### src/rtl/byte_serializer_pkg.sv
// byte_serializer_pkg: shared widths and FSM state encoding for the byte serializer
package byte_serializer_pkg;
    localparam int BYTE_W = 8;
    localparam int IDX_W  = 3;
    typedef enum logic {
        ST_IDLE  = 1'b0,
        ST_SHIFT = 1'b1
    } state_e;
endpackage

### src/rtl/byte_serializer_mux8to1.sv
// mux8to1: 8:1 bit mux selecting data_in_i[sel_i]
//   data_in_i  [BYTE_W] byte to pick a bit from
//   sel_i      [IDX_W]  bit index
//   data_out_o [1]      selected bit
module mux8to1
    import byte_serializer_pkg::*;
(
    input  logic [BYTE_W-1:0] data_in_i,
    input  logic [IDX_W-1:0]  sel_i,
    output logic              data_out_o
);
    assign data_out_o = data_in_i[sel_i];
endmodule

### src/rtl/byte_serializer.sv
// byte_serializer: valid/ready byte-to-bitstream converter, one bit per accepted beat
//   clk, rst     clock, synchronous active-high reset
//   in_data_i    parallel byte          in_valid_i / in_ready_o   byte handshake
//   ser_out_o    serial bit             ser_valid_o / ser_ready_i bit handshake
//   ser_last_o   8th bit of the byte    busy_o                    FSM in SHIFT
module byte_serializer
    import byte_serializer_pkg::*;
#(
    parameter bit   LSB_FIRST  = 1'b1,
    parameter logic IDLE_LEVEL = 1'b0
) (
    input  logic              clk,
    input  logic              rst,
    input  logic [BYTE_W-1:0] in_data_i,
    input  logic              in_valid_i,
    output logic              in_ready_o,
    output logic              ser_out_o,
    output logic              ser_valid_o,
    input  logic              ser_ready_i,
    output logic              ser_last_o,
    output logic              busy_o
);
    localparam logic [IDX_W-1:0] FIRST_IDX = LSB_FIRST ? 3'd0 : 3'd7;
    localparam logic [IDX_W-1:0] LAST_IDX  = LSB_FIRST ? 3'd7 : 3'd0;

    state_e            state_q, state_d;
    logic [BYTE_W-1:0] byte_q, byte_d;
    logic [IDX_W-1:0]  idx_q, idx_d;
    logic              mux_bit, beat, load;

    mux8to1 u_mux (
        .data_in_i  (byte_q),
        .sel_i      (idx_q),
        .data_out_o (mux_bit)
    );

    assign ser_valid_o = state_q == ST_SHIFT;
    assign busy_o      = ser_valid_o;
    assign ser_last_o  = ser_valid_o && idx_q == LAST_IDX;
    assign ser_out_o   = ser_valid_o ? mux_bit : IDLE_LEVEL;
    assign beat        = ser_valid_o && ser_ready_i;
    // A new byte may be taken while the final bit is being consumed, giving zero-gap streaming.
    assign in_ready_o  = !rst && (state_q == ST_IDLE || (ser_last_o && ser_ready_i));
    assign load        = in_valid_i && in_ready_o;

    always_comb begin
        state_d = load ? ST_SHIFT : (beat && ser_last_o) ? ST_IDLE : state_q;
        byte_d  = load ? in_data_i : byte_q;
        idx_d   = load ? FIRST_IDX
                : (beat && !ser_last_o) ? (LSB_FIRST ? idx_q + 1'b1 : idx_q - 1'b1)
                : idx_q;
    end

    always_ff @(posedge clk) begin
        if (rst) begin
            state_q <= ST_IDLE;
            byte_q  <= '0;
            idx_q   <= FIRST_IDX;
        end else begin
            state_q <= state_d;
            byte_q  <= byte_d;
            idx_q   <= idx_d;
        end
    end
endmodule

### config.mk
export PLATFORM = asap7
export DESIGN_NAME = byte_serializer
export DESIGN_NICKNAME = d
export VERILOG_FILES = /design/src/rtl/byte_serializer_pkg.sv /design/src/rtl/byte_serializer_mux8to1.sv /design/src/rtl/byte_serializer.sv
export SDC_FILE = /design/constraint.sdc
export NUM_CORES = 1
export LEC_CHECK = 0
export BUFFER_PORTS_ARGS = -buffer_cell BUFx2_ASAP7_75t_R
export CAP_MARGIN = 20
export CORE_MARGIN = 2
export CORE_UTILIZATION = 36
export CORNER = BC
export CTS_CLUSTER_DIAMETER = 40
export DETAILED_ROUTE_END_ITERATION = 7
export GPL_TIMING_DRIVEN = 0
export PLACE_DENSITY_LB_ADDON = 0.2
export SYNTH_ARGS = -nofsm -noshare
export SYNTH_HDL_FRONTEND = slang
export SYNTH_SLANG_ARGS = --single-unit
### constraint.sdc
# times in ps, capacitances in fF
create_clock -name clk -period 280 [get_ports clk]
set_input_delay 14 -clock clk [delete_from_list [all_inputs] [get_ports clk]]
set_output_delay 14 -clock clk [all_outputs]
set_load 3 [all_outputs]
== Yosys cells after proc, flatten, opt, wreduce, memory -nomap -nowiden ==
Cells that the tools add are included.
Operators by class
  add/subtract/negate cells: 1
  $lt $le $gt $ge: 1
  eq/ne operators: 1
  multiplexer cells: 5
  bitwise gates (word level): 1
  reduce and logical (&&, ||, !) cells: 12
Operators by type and width (count)
  logical AND 1 bit: 7
  less-than comparator 3 x 4 -> 1 bit, second input constant: 1
  two-way mux 1 bit: 4
  adder 3 x 1 -> 3 bit, second input constant: 1
  binary-select mux 1 bit (select 3 bit): 1
  == test 3 bit, second input constant: 1
  logical NOT 1 bit: 2
  nonzero test 2 bit: 1
  OR reduction 2 bit: 1
  logical OR 1 bit: 1
  NOT 1 bit: 1
Storage, ports and cells
  bits in registers: 12
  bits of input ports: 12
  output and inout bits: 5

== Depth between registers and ports, before layout ==
Gate-level depths: netlist of the first run.
  depth in word-level cells: 7
  mapped depth: 6
  depth with buffers taken out: 4

== Cells and area by module ==
From an unflattened synthesis of the first run, not the netlist that was laid out.
Second synthesis, totals
  cell total of the unflattened synthesis: 84
  area, all modules: 9.754 um2
Modules (own cells, without submodules)
  byte_serializer: times used 1, cells an instance 66, area an instance 8.209 um2, seq. area each 3.499 um2
  mux8to1: times used 1, cells an instance 18, area an instance 1.545 um2, seq. area each 0.000 um2

== Worst setup path before layout of the first run ==
No wires, ideal clock.
  kind: register to register
  start point: register idx_q[1]
  end point: register byte_q[0]
  arrival time: 137.2 ps
  data required time: 264.8 ps
  setup slack: 127.6 ps
  cell stages (with the launch flop): 7
  buffers on the path: 2
  clock period less this slack: 152.4 ps
  cells stage by stage: DFFHQNx1 BUFx6f OR3x1 OAI21x1 BUFx6f AO21x1 OA211x2
On the way
  longest elaborated chain between the ends: 6
Ends and longest elaborated chain
  start: declaration: line byte_serializer.sv:28  | logic [IDX_W-1:0] idx_q, idx_d;
  start signal: assignment: line byte_serializer.sv:62  | idx_q <= idx_d;
  == test 3 bit: line byte_serializer.sv:39  | assign ser_last_o = ser_valid_o && idx_q == LAST_IDX;
  logical AND 1 bit: line byte_serializer.sv:39
  logical AND 1 bit: line byte_serializer.sv:43  | assign in_ready_o = !rst && (state_q == ST_IDLE || (ser_last_o && ser_ready_i));
  logical OR 1 bit: line byte_serializer.sv:43
  logical AND 1 bit: line byte_serializer.sv:43
  logical AND 1 bit: line byte_serializer.sv:44  | assign load = in_valid_i && in_ready_o;
  end signal: assignment: line byte_serializer.sv:61  | byte_q <= byte_d;
  end: declaration: line byte_serializer.sv:27  | logic [BYTE_W-1:0] byte_q, byte_d;
No other way between the ends.
A chain may end at the register's enable or synchronous reset.

== Final worst setup path of the first run ==
  start point: register idx_q[0]
  end point: output port ser_out_o
On the way
  longest elaborated chain between the ends: 3
Ends and longest elaborated chain
  binary-select mux 1 bit (select 3 bit): line byte_serializer_mux8to1.sv:12  | assign data_out_o = data_in_i[sel_i];
  two-way mux 1 bit (not written as such): line byte_serializer_mux8to1.sv:12
  two-way mux 1 bit: line byte_serializer.sv:40  | assign ser_out_o = ser_valid_o ? mux_bit : IDLE_LEVEL;
  end: declaration: line byte_serializer.sv:17  | output logic ser_out_o,
No other way between the ends. The select of a mux whose other input is x is not followed.

==> impl_metrics.toml, run 1 <==
[sta]
setup_tns_ps = 0
layout_min_cycle_time_ps = 196
final-hold-violation-count = 0
relSlewSlack_pct = 89.7
fmax_mhz = 5090
grt_setup_unrepaired = "false"
setup_viol_count_final = 0
period_share_pct = 70.1
worst_slew_pin_slew_ps = 33.0
worst_clock_skew_ps = 1.55
final_max_slew_viol_count = 0

[cts]
ctsResizeCount = 0
cts_hold_buf = 2
clock_tree.buffer_depth = 2
clk_root_buf = "BUFx2_ASAP7_75t_R"
number_of_buffers_created_by_cts = 3
worst_skew_pair_latency_ps = 29
post_cts.repair.setup_buffers = 0
tritoncts = "built"
clk_pin_slew_ps = 16
clock-sinks = 12
cts-htree-levels = 1

[drt]
final_antenna_net_count = 0
top_layer_used = "M5"
drt_iter0_drc = 23
routed_m4_length_microns = 18
dr_total_vias = 678
drt-pass1-iter-count = 2
route.detailed.drc = 0
viasPerCell = 5.10
final_routed_wire_length_divided_by_cell_count_microns = 1.23
wl_microns = 163
drt-m2-wl_microns = 59
route.m3.wl_microns = 68

[critical_path]
critical_path.startpoint_type = "flip-flop"
critical_path_peak_fanout = 10
cp_slowest_stage_delay_ps = 40
rr_startpoint = "idx_q[1]$_SDFFE_PP0P_"
r2r-end = "byte_q[6]$_SDFFE_PP0P_"
cp_data_required_time_ps = 266
worst_path_dominant_cell_family = "buffers and inverters"
timing.critical_path.cells = "BUFx2 > NAND2x1 > OA211x2 > OR3x1 > AND4x1 > BUFx2"
crit_path_start = "idx_q[0]$_SDFFE_PP0P_"
cp.depth = 6
regToRegSetupSlack_ps = 125
crit_path_top_delay_cell = "DFFHQNx1_ASAP7_75t_R"
cpMostUsedCell = "BUFx2_ASAP7_75t_R"
critPathArrivalTime_ps = 182
crit_type = "reg -> out"
ff2ff_path_depth = 6
setup.worst_path.end_class = "output pin"
timing.critical_path.buf_inv = 2

[logic_synthesis]
synthDominantCellAreaShare_pct = 38.0
register_bit_total_from_synthesis = 12
synth-seq-area-share_pct = 38.0
mappedNetlistArea_sq_um = 9.20
synth_area_leader_cell = "DFFHQNx1_ASAP7_75t_R"
synthCells = 77
synth_cell_types = 15
synth_area_leaders = "DFFHQNx1_ASAP7_75t_R 38%, OA211x2_ASAP7_75t_R 13%, AO21x1_ASAP7_75t_R 8.6%"
synth_warnings = 1
syn-mean-instance-area_sq_um = 0.119
syn-num-nets = 89

[run_status]
outcome = "complete, no violations"

[layout]
layout.filler_cells = 149
antennaDiodeCount = 0
syn_to_final_growth_pct = 27.3
layout.cells.non_filler = 133
finish.net_count = 111
multi_input_area_sq_um = 4.24
register_area_sq_um = 3.50
post_route_cells_drive_above_1_share_pct = 42.3

[power_and_ir_drop]
power_density_mw_per_mm2 = 11900
report.power.total_uw = 139
vdd_ir_drop_max_mv = 3.66
p_leak_uw = 0.00679

[min_path]
worst_hold_path.endpoint = "byte_q[3]$_SDFFE_PP0P_"
hold_path_depth = 2
hold_path_class = "in -> reg"
hp-start = "in_data_i[3]"

[floorplan]
design.core.area_sq_um = 24.1
start_util_pct = 38.1
design.die.area_sq_um = 82.0
chipHeight_microns = 9.06
number_of_placed_i_o_pins = 17
number_of_rows_in_the_core_area = 18
die_w_microns = 9.06

[placed_design]
portBuffers = 15
detailed_place_hpwl_microns = 137
place.detailed.instances = 128
placer_s_final_routability_congestion_estimate = 0.472

[grt]
overflow = 0
grt_util_all_layers_pct = 2.67
grt_max_degree = 11
grt_pass1_vias = 647
first_pass_grt_wire_length_microns = 273

[run]
drv_cap = 0
## placed cells by master (no fill, tap or decap), drive strengths merged
cell    netlist  routed
OR2           1       1
AOI21         1       1
DFFHQN       12      12
AO21          9       9
AND2          1       1
OA21          2       2
AND4          3       3
OR3           6       6
NAND2         6       6
AND3          1       1
BUF           7      27
OAI21         3       3
OA211        10      10
INV          15      15
## worst max-delay path by stage
stage          slack (ps)                     end
2_1_floorplan         128  byte_q[0]$_SDFFE_PP0P_
3_3_place_gp          117               ser_out_o
3_5_place_dp          117               ser_out_o
4_1_cts                83               ser_out_o
5_1_grt                77               ser_out_o
6_report               84               ser_out_o
## routing by layer
layer / global-route usage, % / vias up
M1: - / 297
M2: 4.94 / 341
M3: 4.62 / 26
M4: 1.63 / 14
M5: 2.12 / 0
M6: 0 / 0
M7: 0 / -
## cells in the mapped netlist
cell type,n
INVx1_ASAP7_75t_R,15
DFFHQNx1_ASAP7_75t_R,12
OA211x2_ASAP7_75t_R,10
AO21x1_ASAP7_75t_R,9
NAND2x1_ASAP7_75t_R,6
OR3x1_ASAP7_75t_R,6
BUFx6f_ASAP7_75t_R,4
AND4x1_ASAP7_75t_R,3
BUFx2_ASAP7_75t_R,3
OAI21x1_ASAP7_75t_R,3
OA21x2_ASAP7_75t_R,2
AND2x2_ASAP7_75t_R,1
AND3x1_ASAP7_75t_R,1
AOI21x1_ASAP7_75t_R,1
OR2x2_ASAP7_75t_R,1
## area by class of cell
cell class	instances	share of cell area [%]
Tap cell	36	8.97
Buffer	7	6.85
Inverter	15	5.60
Multi-Input combinational cell	43	36.2
Timing Repair Buffer	17	10.6
Sequential cell	12	29.9
Clock buffer	3	1.87
## per-stage QoR
step / hold WS (ps) / utilization [%] / area, sq um / setup WS [ps]
finish: 3.48 / 48.5 / 11.7 / 83.6
global route: 1.42 / 48.5 / 11.7 / 76.9
CTS: 3.08 / 48.5 / 11.7 / 82.7
detailed placement: 22.1 / 47.0 / 11.3 / 117
global placement: 21.9 / 47.0 / 11.3 / 117
floorplan: 8.73 / - / 9.20 / 128
## where the power goes
part / internal, uW / total (uW) / leakage [uW] / switching [uW]
registers: 69.3 / 71.6 / 0.00194 / 2.25
logic: 18.7 / 32.9 / 0.00472 / 14.2
clock network: 14.5 / 34.6 / 0.000130 / 20.1
## cell families (layout without fill, tap and decap cells)
logic type	after synthesis	in the layout	synth area share [%]
compound gates	25	25	28.5
buf+inv	22	42	15.8
flops	12	12	38.0
simple gates	18	18	17.6
## state kept, by name, summed over array words and instances (netlist names)
| name | flops |
|---|---|
| busy_o | 1 |
| idx_q | 3 |
| byte_q | 8 |
## worst register-to-register path, stage delays in order (launching register included)
cell,delay [ps]
DFFHQNx1_ASAP7_75t_R,39
BUFx6f_ASAP7_75t_R,17
OR3x1_ASAP7_75t_R,25
OAI21x1_ASAP7_75t_R,15
BUFx6f_ASAP7_75t_R,18
AO21x1_ASAP7_75t_R,16
OA211x2_ASAP7_75t_R,19
Note: power is estimated with default switching activity, not from simulation.
==> run 2: changes to the inputs <==
==> constraint.sdc (replaced) <==
# times in ps, capacitances in fF
create_clock -name clk -period 170 [get_ports clk]
set_input_delay 8.5 -clock clk [delete_from_list [all_inputs] [get_ports clk]]
set_output_delay 8.5 -clock clk [all_outputs]
set_load 3 [all_outputs]
==> impl_metrics.toml, run 2 (synthesized netlist as in run 1, its figures left out) <==
[sta]
relSlewSlack_pct = 90.3
postLayoutSetupSlackWorst_ps = -10.3
grt_setup_unrepaired = "true"
worst_clock_skew_ps = 1.44
fmax_mhz = 5550
final-hold-violation-count = 0
period_share_pct = 106
setup_viol_count_final = 1
layout_min_cycle_time_ps = 180
worst_slew_pin_slew_ps = 31.1
setup_tns_ps = -10.3
fin_worst_hold_slack_ps = 4.91
final_max_slew_viol_count = 0

[layout]
post_route_cells_drive_above_1_share_pct = 49.5
finish.instance_area_sq_um = 13.0
layout.filler_cells = 143
layout.cells.non_filler = 147
layout_commonest_cell = "BUFx2_ASAP7_75t_R"
layout.cells.most_common_list = "30 x BUFx2_ASAP7_75t_R, 15 x INVx1_ASAP7_75t_R, 12 x DFFHQNx1_ASAP7_75t_R"
registers.top_by_ff_count = "byte_q"
finish.net_count = 125
largest_register_ffs = 8
antennaDiodeCount = 0
syn_to_final_growth_pct = 41.0

[floorplan]
start_util_pct = 38.1
die_w_microns = 9.06
design.core.area_sq_um = 24.1
number_of_placed_i_o_pins = 17
chipHeight_microns = 9.06
design.die.area_sq_um = 82.0
number_of_rows_in_the_core_area = 18

[cts]
cts-htree-levels = 1
number_of_buffers_created_by_cts = 3
tritoncts = "built"
clk_pin_slew_ps = 16
clock_tree.buffer_depth = 2
worst_skew_pair_latency_ps = 29
clock-sinks = 12
clk_root_buf = "BUFx2_ASAP7_75t_R"

[power_and_ir_drop]
intPower_uw = 176
p_leak_uw = 0.00813
power_frac_comb_pct = 26.3
netSwitchingFraction_pct = 26.5
switchingPower_uw = 63.3
pwr-share-clk_pct = 24.3
report.power.total_uw = 239
vdd_ir_drop_max_mv = 6.28
power.sequential.fraction_pct = 49.4
power_density_mw_per_mm2 = 18400

[drt]
drt_iter0_drc = 14
drt-pass1-iter-count = 2
viasPerCell = 5.01
wl_microns = 180
final_routed_wire_length_divided_by_cell_count_microns = 1.22
dr_total_vias = 737
route.detailed.drc = 0
final_antenna_net_count = 0

[run_status]
outcome = "complete, but fails checks"
failed_checks = "setup timing"

[min_path]
hp-start = "in_valid_i"
hold_path_class = "in -> reg"
hold_path_depth = 4
worst_hold_path.endpoint = "busy_o$_SDFFE_PP0P_"

[placed_design]
detailed_place_hpwl_microns = 137
portBuffers = 15
place.detailed.instances = 128
detailed_place.area_sq_um = 11.3
placer_s_final_routability_congestion_estimate = 0.472

[critical_path]
crit_path_top_delay_cell = "DFFHQNx1_ASAP7_75t_R"
timing.critical_path.buf_inv = 2
ff2ff_path_depth = 7
cp_slowest_stage_delay_ps = 45
critical_path_peak_fanout = 4
critical_path.startpoint_type = "flip-flop"
r2r-end = "byte_q[6]$_SDFFE_PP0P_"
cp_data_required_time_ps = 162
crit_type = "reg -> out"
rr_startpoint = "idx_q[1]$_SDFFE_PP0P_"
critPathArrivalTime_ps = 172
timing.critical_path.cells = "BUFx2 > NAND2x1 > OA21x2 > OR3x1 > AND4x1 > BUFx3"
regToRegSetupSlack_ps = 7
setup.worst_path.end_class = "output pin"
worst_path_dominant_cell_family = "flip-flops"

[grt]
grt_use_m2_pct = 5.21
globalRoute.busiestLayer = "M3"
first_pass_grt_wire_length_microns = 296
globalRoutem3Util_pct = 5.28
grt_pass1_vias = 712
grt_util_all_layers_pct = 2.87
globalRoutem4Util_pct = 1.48
grt_max_degree = 11
overflow = 0

[run]
drv_cap = 0
==> run 2: changes by cell type in the layout (fill, tap and decap cells not counted) <==
cell,before,now
BUFx2_ASAP7_75t_R,23,30
BUFx3_ASAP7_75t_R,0,5
AND2x2_ASAP7_75t_R,1,0
AND2x4_ASAP7_75t_R,0,1
BUFx4f_ASAP7_75t_R,0,1
BUFx6f_ASAP7_75t_R,4,5
==> run 2: cell type report <==
| type | instances | area (sq um) | share of cell area (%) |
|---|---|---|---|
| clock buffers | 3 | 0.219 | 1.69 |
| plain buffers | 6 | 0.729 | 5.62 |
| flip-flops and latches | 12 | 3.50 | 27.0 |
| multi-input cells | 43 | 4.30 | 33.1 |
| well taps | 36 | 1.05 | 8.09 |
| repair buffers | 32 | 2.52 | 19.4 |
| inverters | 15 | 0.656 | 5.06 |
==> run 2: tightest hold or removal path, delay by kind of cell <==
family / cells / cell delay (ps)
buffers and inverters: 3 / 31
AO/OA/AOI/OAI: 1 / 7
==> run 2: routing by layer <==
metal	wire length (microns)	vias to the layer above	share of wire [%]
M7	0	-	0
M6	0	0	0
M5	16	0	8.9
M4	16	11	8.9
M3	80	21	44
M2	66	380	37
M1	-	325	-
==> run 2: what timing repair did <==
| item | CTS | global route |
|---|---|---|
| setup endpoints to repair | 2 | 10 |
| hold buffers | 11 | 0 |
| setup buffers | 4 | 1 |
| hold endpoints to repair | 9 | 0 |
| pin swaps | 4 | 3 |
| gates resized for setup | 7 | 0 |
| cloned | 1 | 0 |
==> run 2: power groups by stage <==
stage / Combinational (uW) / Clock, uW / Sequential [uW]
final: 62.9 / 58.0 / 118
after global routing: 65.9 / 62.5 / 118
after CTS: 64.9 / 58.0 / 118
after detailed placement: 53.5 / 0 / 121
after global placement: 53.3 / 0 / 121
after floorplan: 42.5 / 0 / 121
==> run 2: worst max path at each step <==
stage | end | slack (ps) | from | cells past startpoint
6_report | ser_out_o | -10 | idx_q[0]$_SDFFE_PP0P_ | 6
5_1_grt | ser_out_o | -16 | idx_q[0]$_SDFFE_PP0P_ | 6
4_1_cts | ser_out_o | -11 | idx_q[0]$_SDFFE_PP0P_ | 6
3_5_place_dp | byte_q[0]$_SDFFE_PP0P_ | 11 | idx_q[1]$_SDFFE_PP0P_ | 6
3_3_place_gp | byte_q[7]$_SDFFE_PP0P_ | 12 | idx_q[1]$_SDFFE_PP0P_ | 6
2_1_floorplan | byte_q[0]$_SDFFE_PP0P_ | 18 | idx_q[1]$_SDFFE_PP0P_ | 6
==> run 2: metrics by stage <==
| stage | utilization, % | setup WS (ps) |
|---|---|---|
| 2_1_floorplan | - | 17.6 |
| 3_3_place_gp | 47.0 | 12.1 |
| 3_5_place_dp | 47.0 | 10.9 |
| 4_1_cts | 54.0 | -10.8 |
| 5_1_grt | 53.7 | -15.7 |
| 6_report | 53.7 | -10.3 |
==> run 3: changes to the inputs <==
--- a/config.mk
+++ b/config.mk
@@ -13,6 +13,7 @@
 export CTS_CLUSTER_DIAMETER = 40
 export DETAILED_ROUTE_END_ITERATION = 7
 export GPL_TIMING_DRIVEN = 0
+export MAX_ROUTING_LAYER = M5
 export PLACE_DENSITY_LB_ADDON = 0.2
 export SYNTH_ARGS = -nofsm -noshare
 export SYNTH_HDL_FRONTEND = slang
==> impl_metrics.toml, run 3 (synthesized netlist as in run 1, its figures left out) <==
[placed_design]
detailed_place_hpwl_microns = 137
placer_s_final_routability_congestion_estimate = 0.512
place.detailed.instances = 128
post-place-ws_ps = 10.8
portBuffers = 15

[sta]
worst_slew_pin_slew_ps = 31.1
final-hold-violation-count = 0
final_max_slew_viol_count = 0
grt_setup_unrepaired = "true"
fin_worst_hold_slack_ps = 4.98
worst_clock_skew_ps = 1.40
fmax_mhz = 5540
postLayoutSetupSlackWorst_ps = -10.4
layout_min_cycle_time_ps = 180
setup_viol_count_final = 1
period_share_pct = 106
relSlewSlack_pct = 90.3

[cts]
cts-htree-levels = 1
number_of_buffers_created_by_cts = 3
clock_tree.buffer_depth = 2
clk_pin_slew_ps = 15
tritoncts = "built"
worst_skew_pair_latency_ps = 29
clock-sinks = 12
clk_root_buf = "BUFx2_ASAP7_75t_R"

[drt]
final_antenna_net_count = 0
drt-m2-wl_microns = 66
final_routed_wire_length_divided_by_cell_count_microns = 1.22
drt_iter0_drc = 14
route.detailed.drc = 0
drt-pass1-iter-count = 3
route.m3.wl_microns = 73
routed_m4_length_microns = 16
dr_total_vias = 733
wl_microns = 179
viasPerCell = 4.99

[critical_path]
regToRegSetupSlack_ps = 7
worst_path_dominant_cell_family = "flip-flops"
rr_startpoint = "idx_q[1]$_SDFFE_PP0P_"
setup.worst_path.end_class = "output pin"
timing.critical_path.cells = "BUFx6f > NAND2x1 > OA211x2 > OR3x1 > AND4x1 > BUFx3"
crit_type = "reg -> out"
critPathArrivalTime_ps = 172
critical_path_peak_fanout = 5
cp_slowest_stage_delay_ps = 46
timing.critical_path.buf_inv = 2
critical_path.startpoint_type = "flip-flop"
crit_path_top_delay_cell = "DFFHQNx1_ASAP7_75t_R"
ff2ff_path_depth = 7
r2r-end = "byte_q[1]$_SDFFE_PP0P_"
cp_data_required_time_ps = 162

[layout]
layout_commonest_cell = "BUFx2_ASAP7_75t_R"
largest_register_ffs = 8
registers.top_by_ff_count = "byte_q"
layout.cells.non_filler = 147
layout.cells.most_common_list = "30 x BUFx2_ASAP7_75t_R, 15 x INVx1_ASAP7_75t_R, 12 x DFFHQNx1_ASAP7_75t_R"
finish.net_count = 125
antennaDiodeCount = 0
post_route_cells_drive_above_1_share_pct = 49.5
layout.filler_cells = 143
syn_to_final_growth_pct = 41.0

[power_and_ir_drop]
power_density_mw_per_mm2 = 18400
p_leak_uw = 0.00813
vdd_ir_drop_max_mv = 6.21

[grt]
grt_max_degree = 11
first_pass_grt_wire_length_microns = 293
grt_pass1_vias = 722
overflow = 0
grt_util_all_layers_pct = 3.73

[run]
drv_cap = 0

[min_path]
hold_path_depth = 4
hp-start = "in_valid_i"
worst_hold_path.endpoint = "busy_o$_SDFFE_PP0P_"
hold_path_class = "in -> reg"

[floorplan]
chipHeight_microns = 9.06
design.die.area_sq_um = 82.0
start_util_pct = 38.1
die_w_microns = 9.06
design.core.area_sq_um = 24.1
number_of_rows_in_the_core_area = 18
number_of_placed_i_o_pins = 17

[run_status]
failed_checks = "setup timing"
outcome = "complete, but fails checks"
[run 3: stage by stage]
stage	TNS (ps)	util (%)	power, uW	cell area (sq um)
global placement	0	47.0	175	11.3
floorplan	0	-	164	9.20
CTS	-16.4	54.0	241	13.0
detailed placement	0	47.0	175	11.3
global route	-16.1	53.7	247	13.0
finish	-10.4	53.7	238	13.0
[run 3: worst max-delay path by stage]
stage                                         to                  start  cells past startpoint
after global routing                   ser_out_o  idx_q[0]$_SDFFE_PP0P_                      6
after CTS                              ser_out_o  idx_q[0]$_SDFFE_PP0P_                      6
after global placement    byte_q[7]$_SDFFE_PP0P_  idx_q[1]$_SDFFE_PP0P_                      6
after detailed placement  byte_q[0]$_SDFFE_PP0P_  idx_q[1]$_SDFFE_PP0P_                      6
after floorplan           byte_q[0]$_SDFFE_PP0P_  idx_q[1]$_SDFFE_PP0P_                      6
final                                  ser_out_o  idx_q[0]$_SDFFE_PP0P_                      6
[run 3: area by class of cell]
type | count | area (sq um) | share of cell area [%]
tap | 36 | 1.05 | 8.09
buffer | 6 | 0.729 | 5.62
inverter | 15 | 0.656 | 5.06
timing repair buffer | 32 | 2.52 | 19.4
sequential | 12 | 3.50 | 27.0
multi-input combinational | 43 | 4.30 | 33.1
clock buffer | 3 | 0.219 | 1.69
[run 3: layer usage]
metal / GRT usage [%] / vias up / part of all wire [%]
M1: - / 325 / -
M2: 5.21 / 372 / 37
M3: 4.82 / 22 / 41
M4: 1.48 / 14 / 8.9
M5: 2.84 / 0 / 13
M6: - / 0 / 0
M7: - / - / 0
[run 3: timing repair]
item                                   4_1_cts  5_1_grt
setup endpoints to repair                    2       10
setup buffers                                4        1
pin swaps                                    4        3
hold buffers                                11        0
gates resized for setup                      7        0
gates cloned                                 1        0
endpoints found under the hold margin        9        0
[run 3: power breakdown]
part	internal (uW)	switching [uW]
Clock	23.9	33.2
Sequential	114	3.93
Combinational	37.5	25.3
Total	176	62.5
[run 3: worst min-delay path, delay by kind of cell]
kind	cells	cell delay, ps
buffers and inverters	3	31
AO/OA/AOI/OAI	1	7
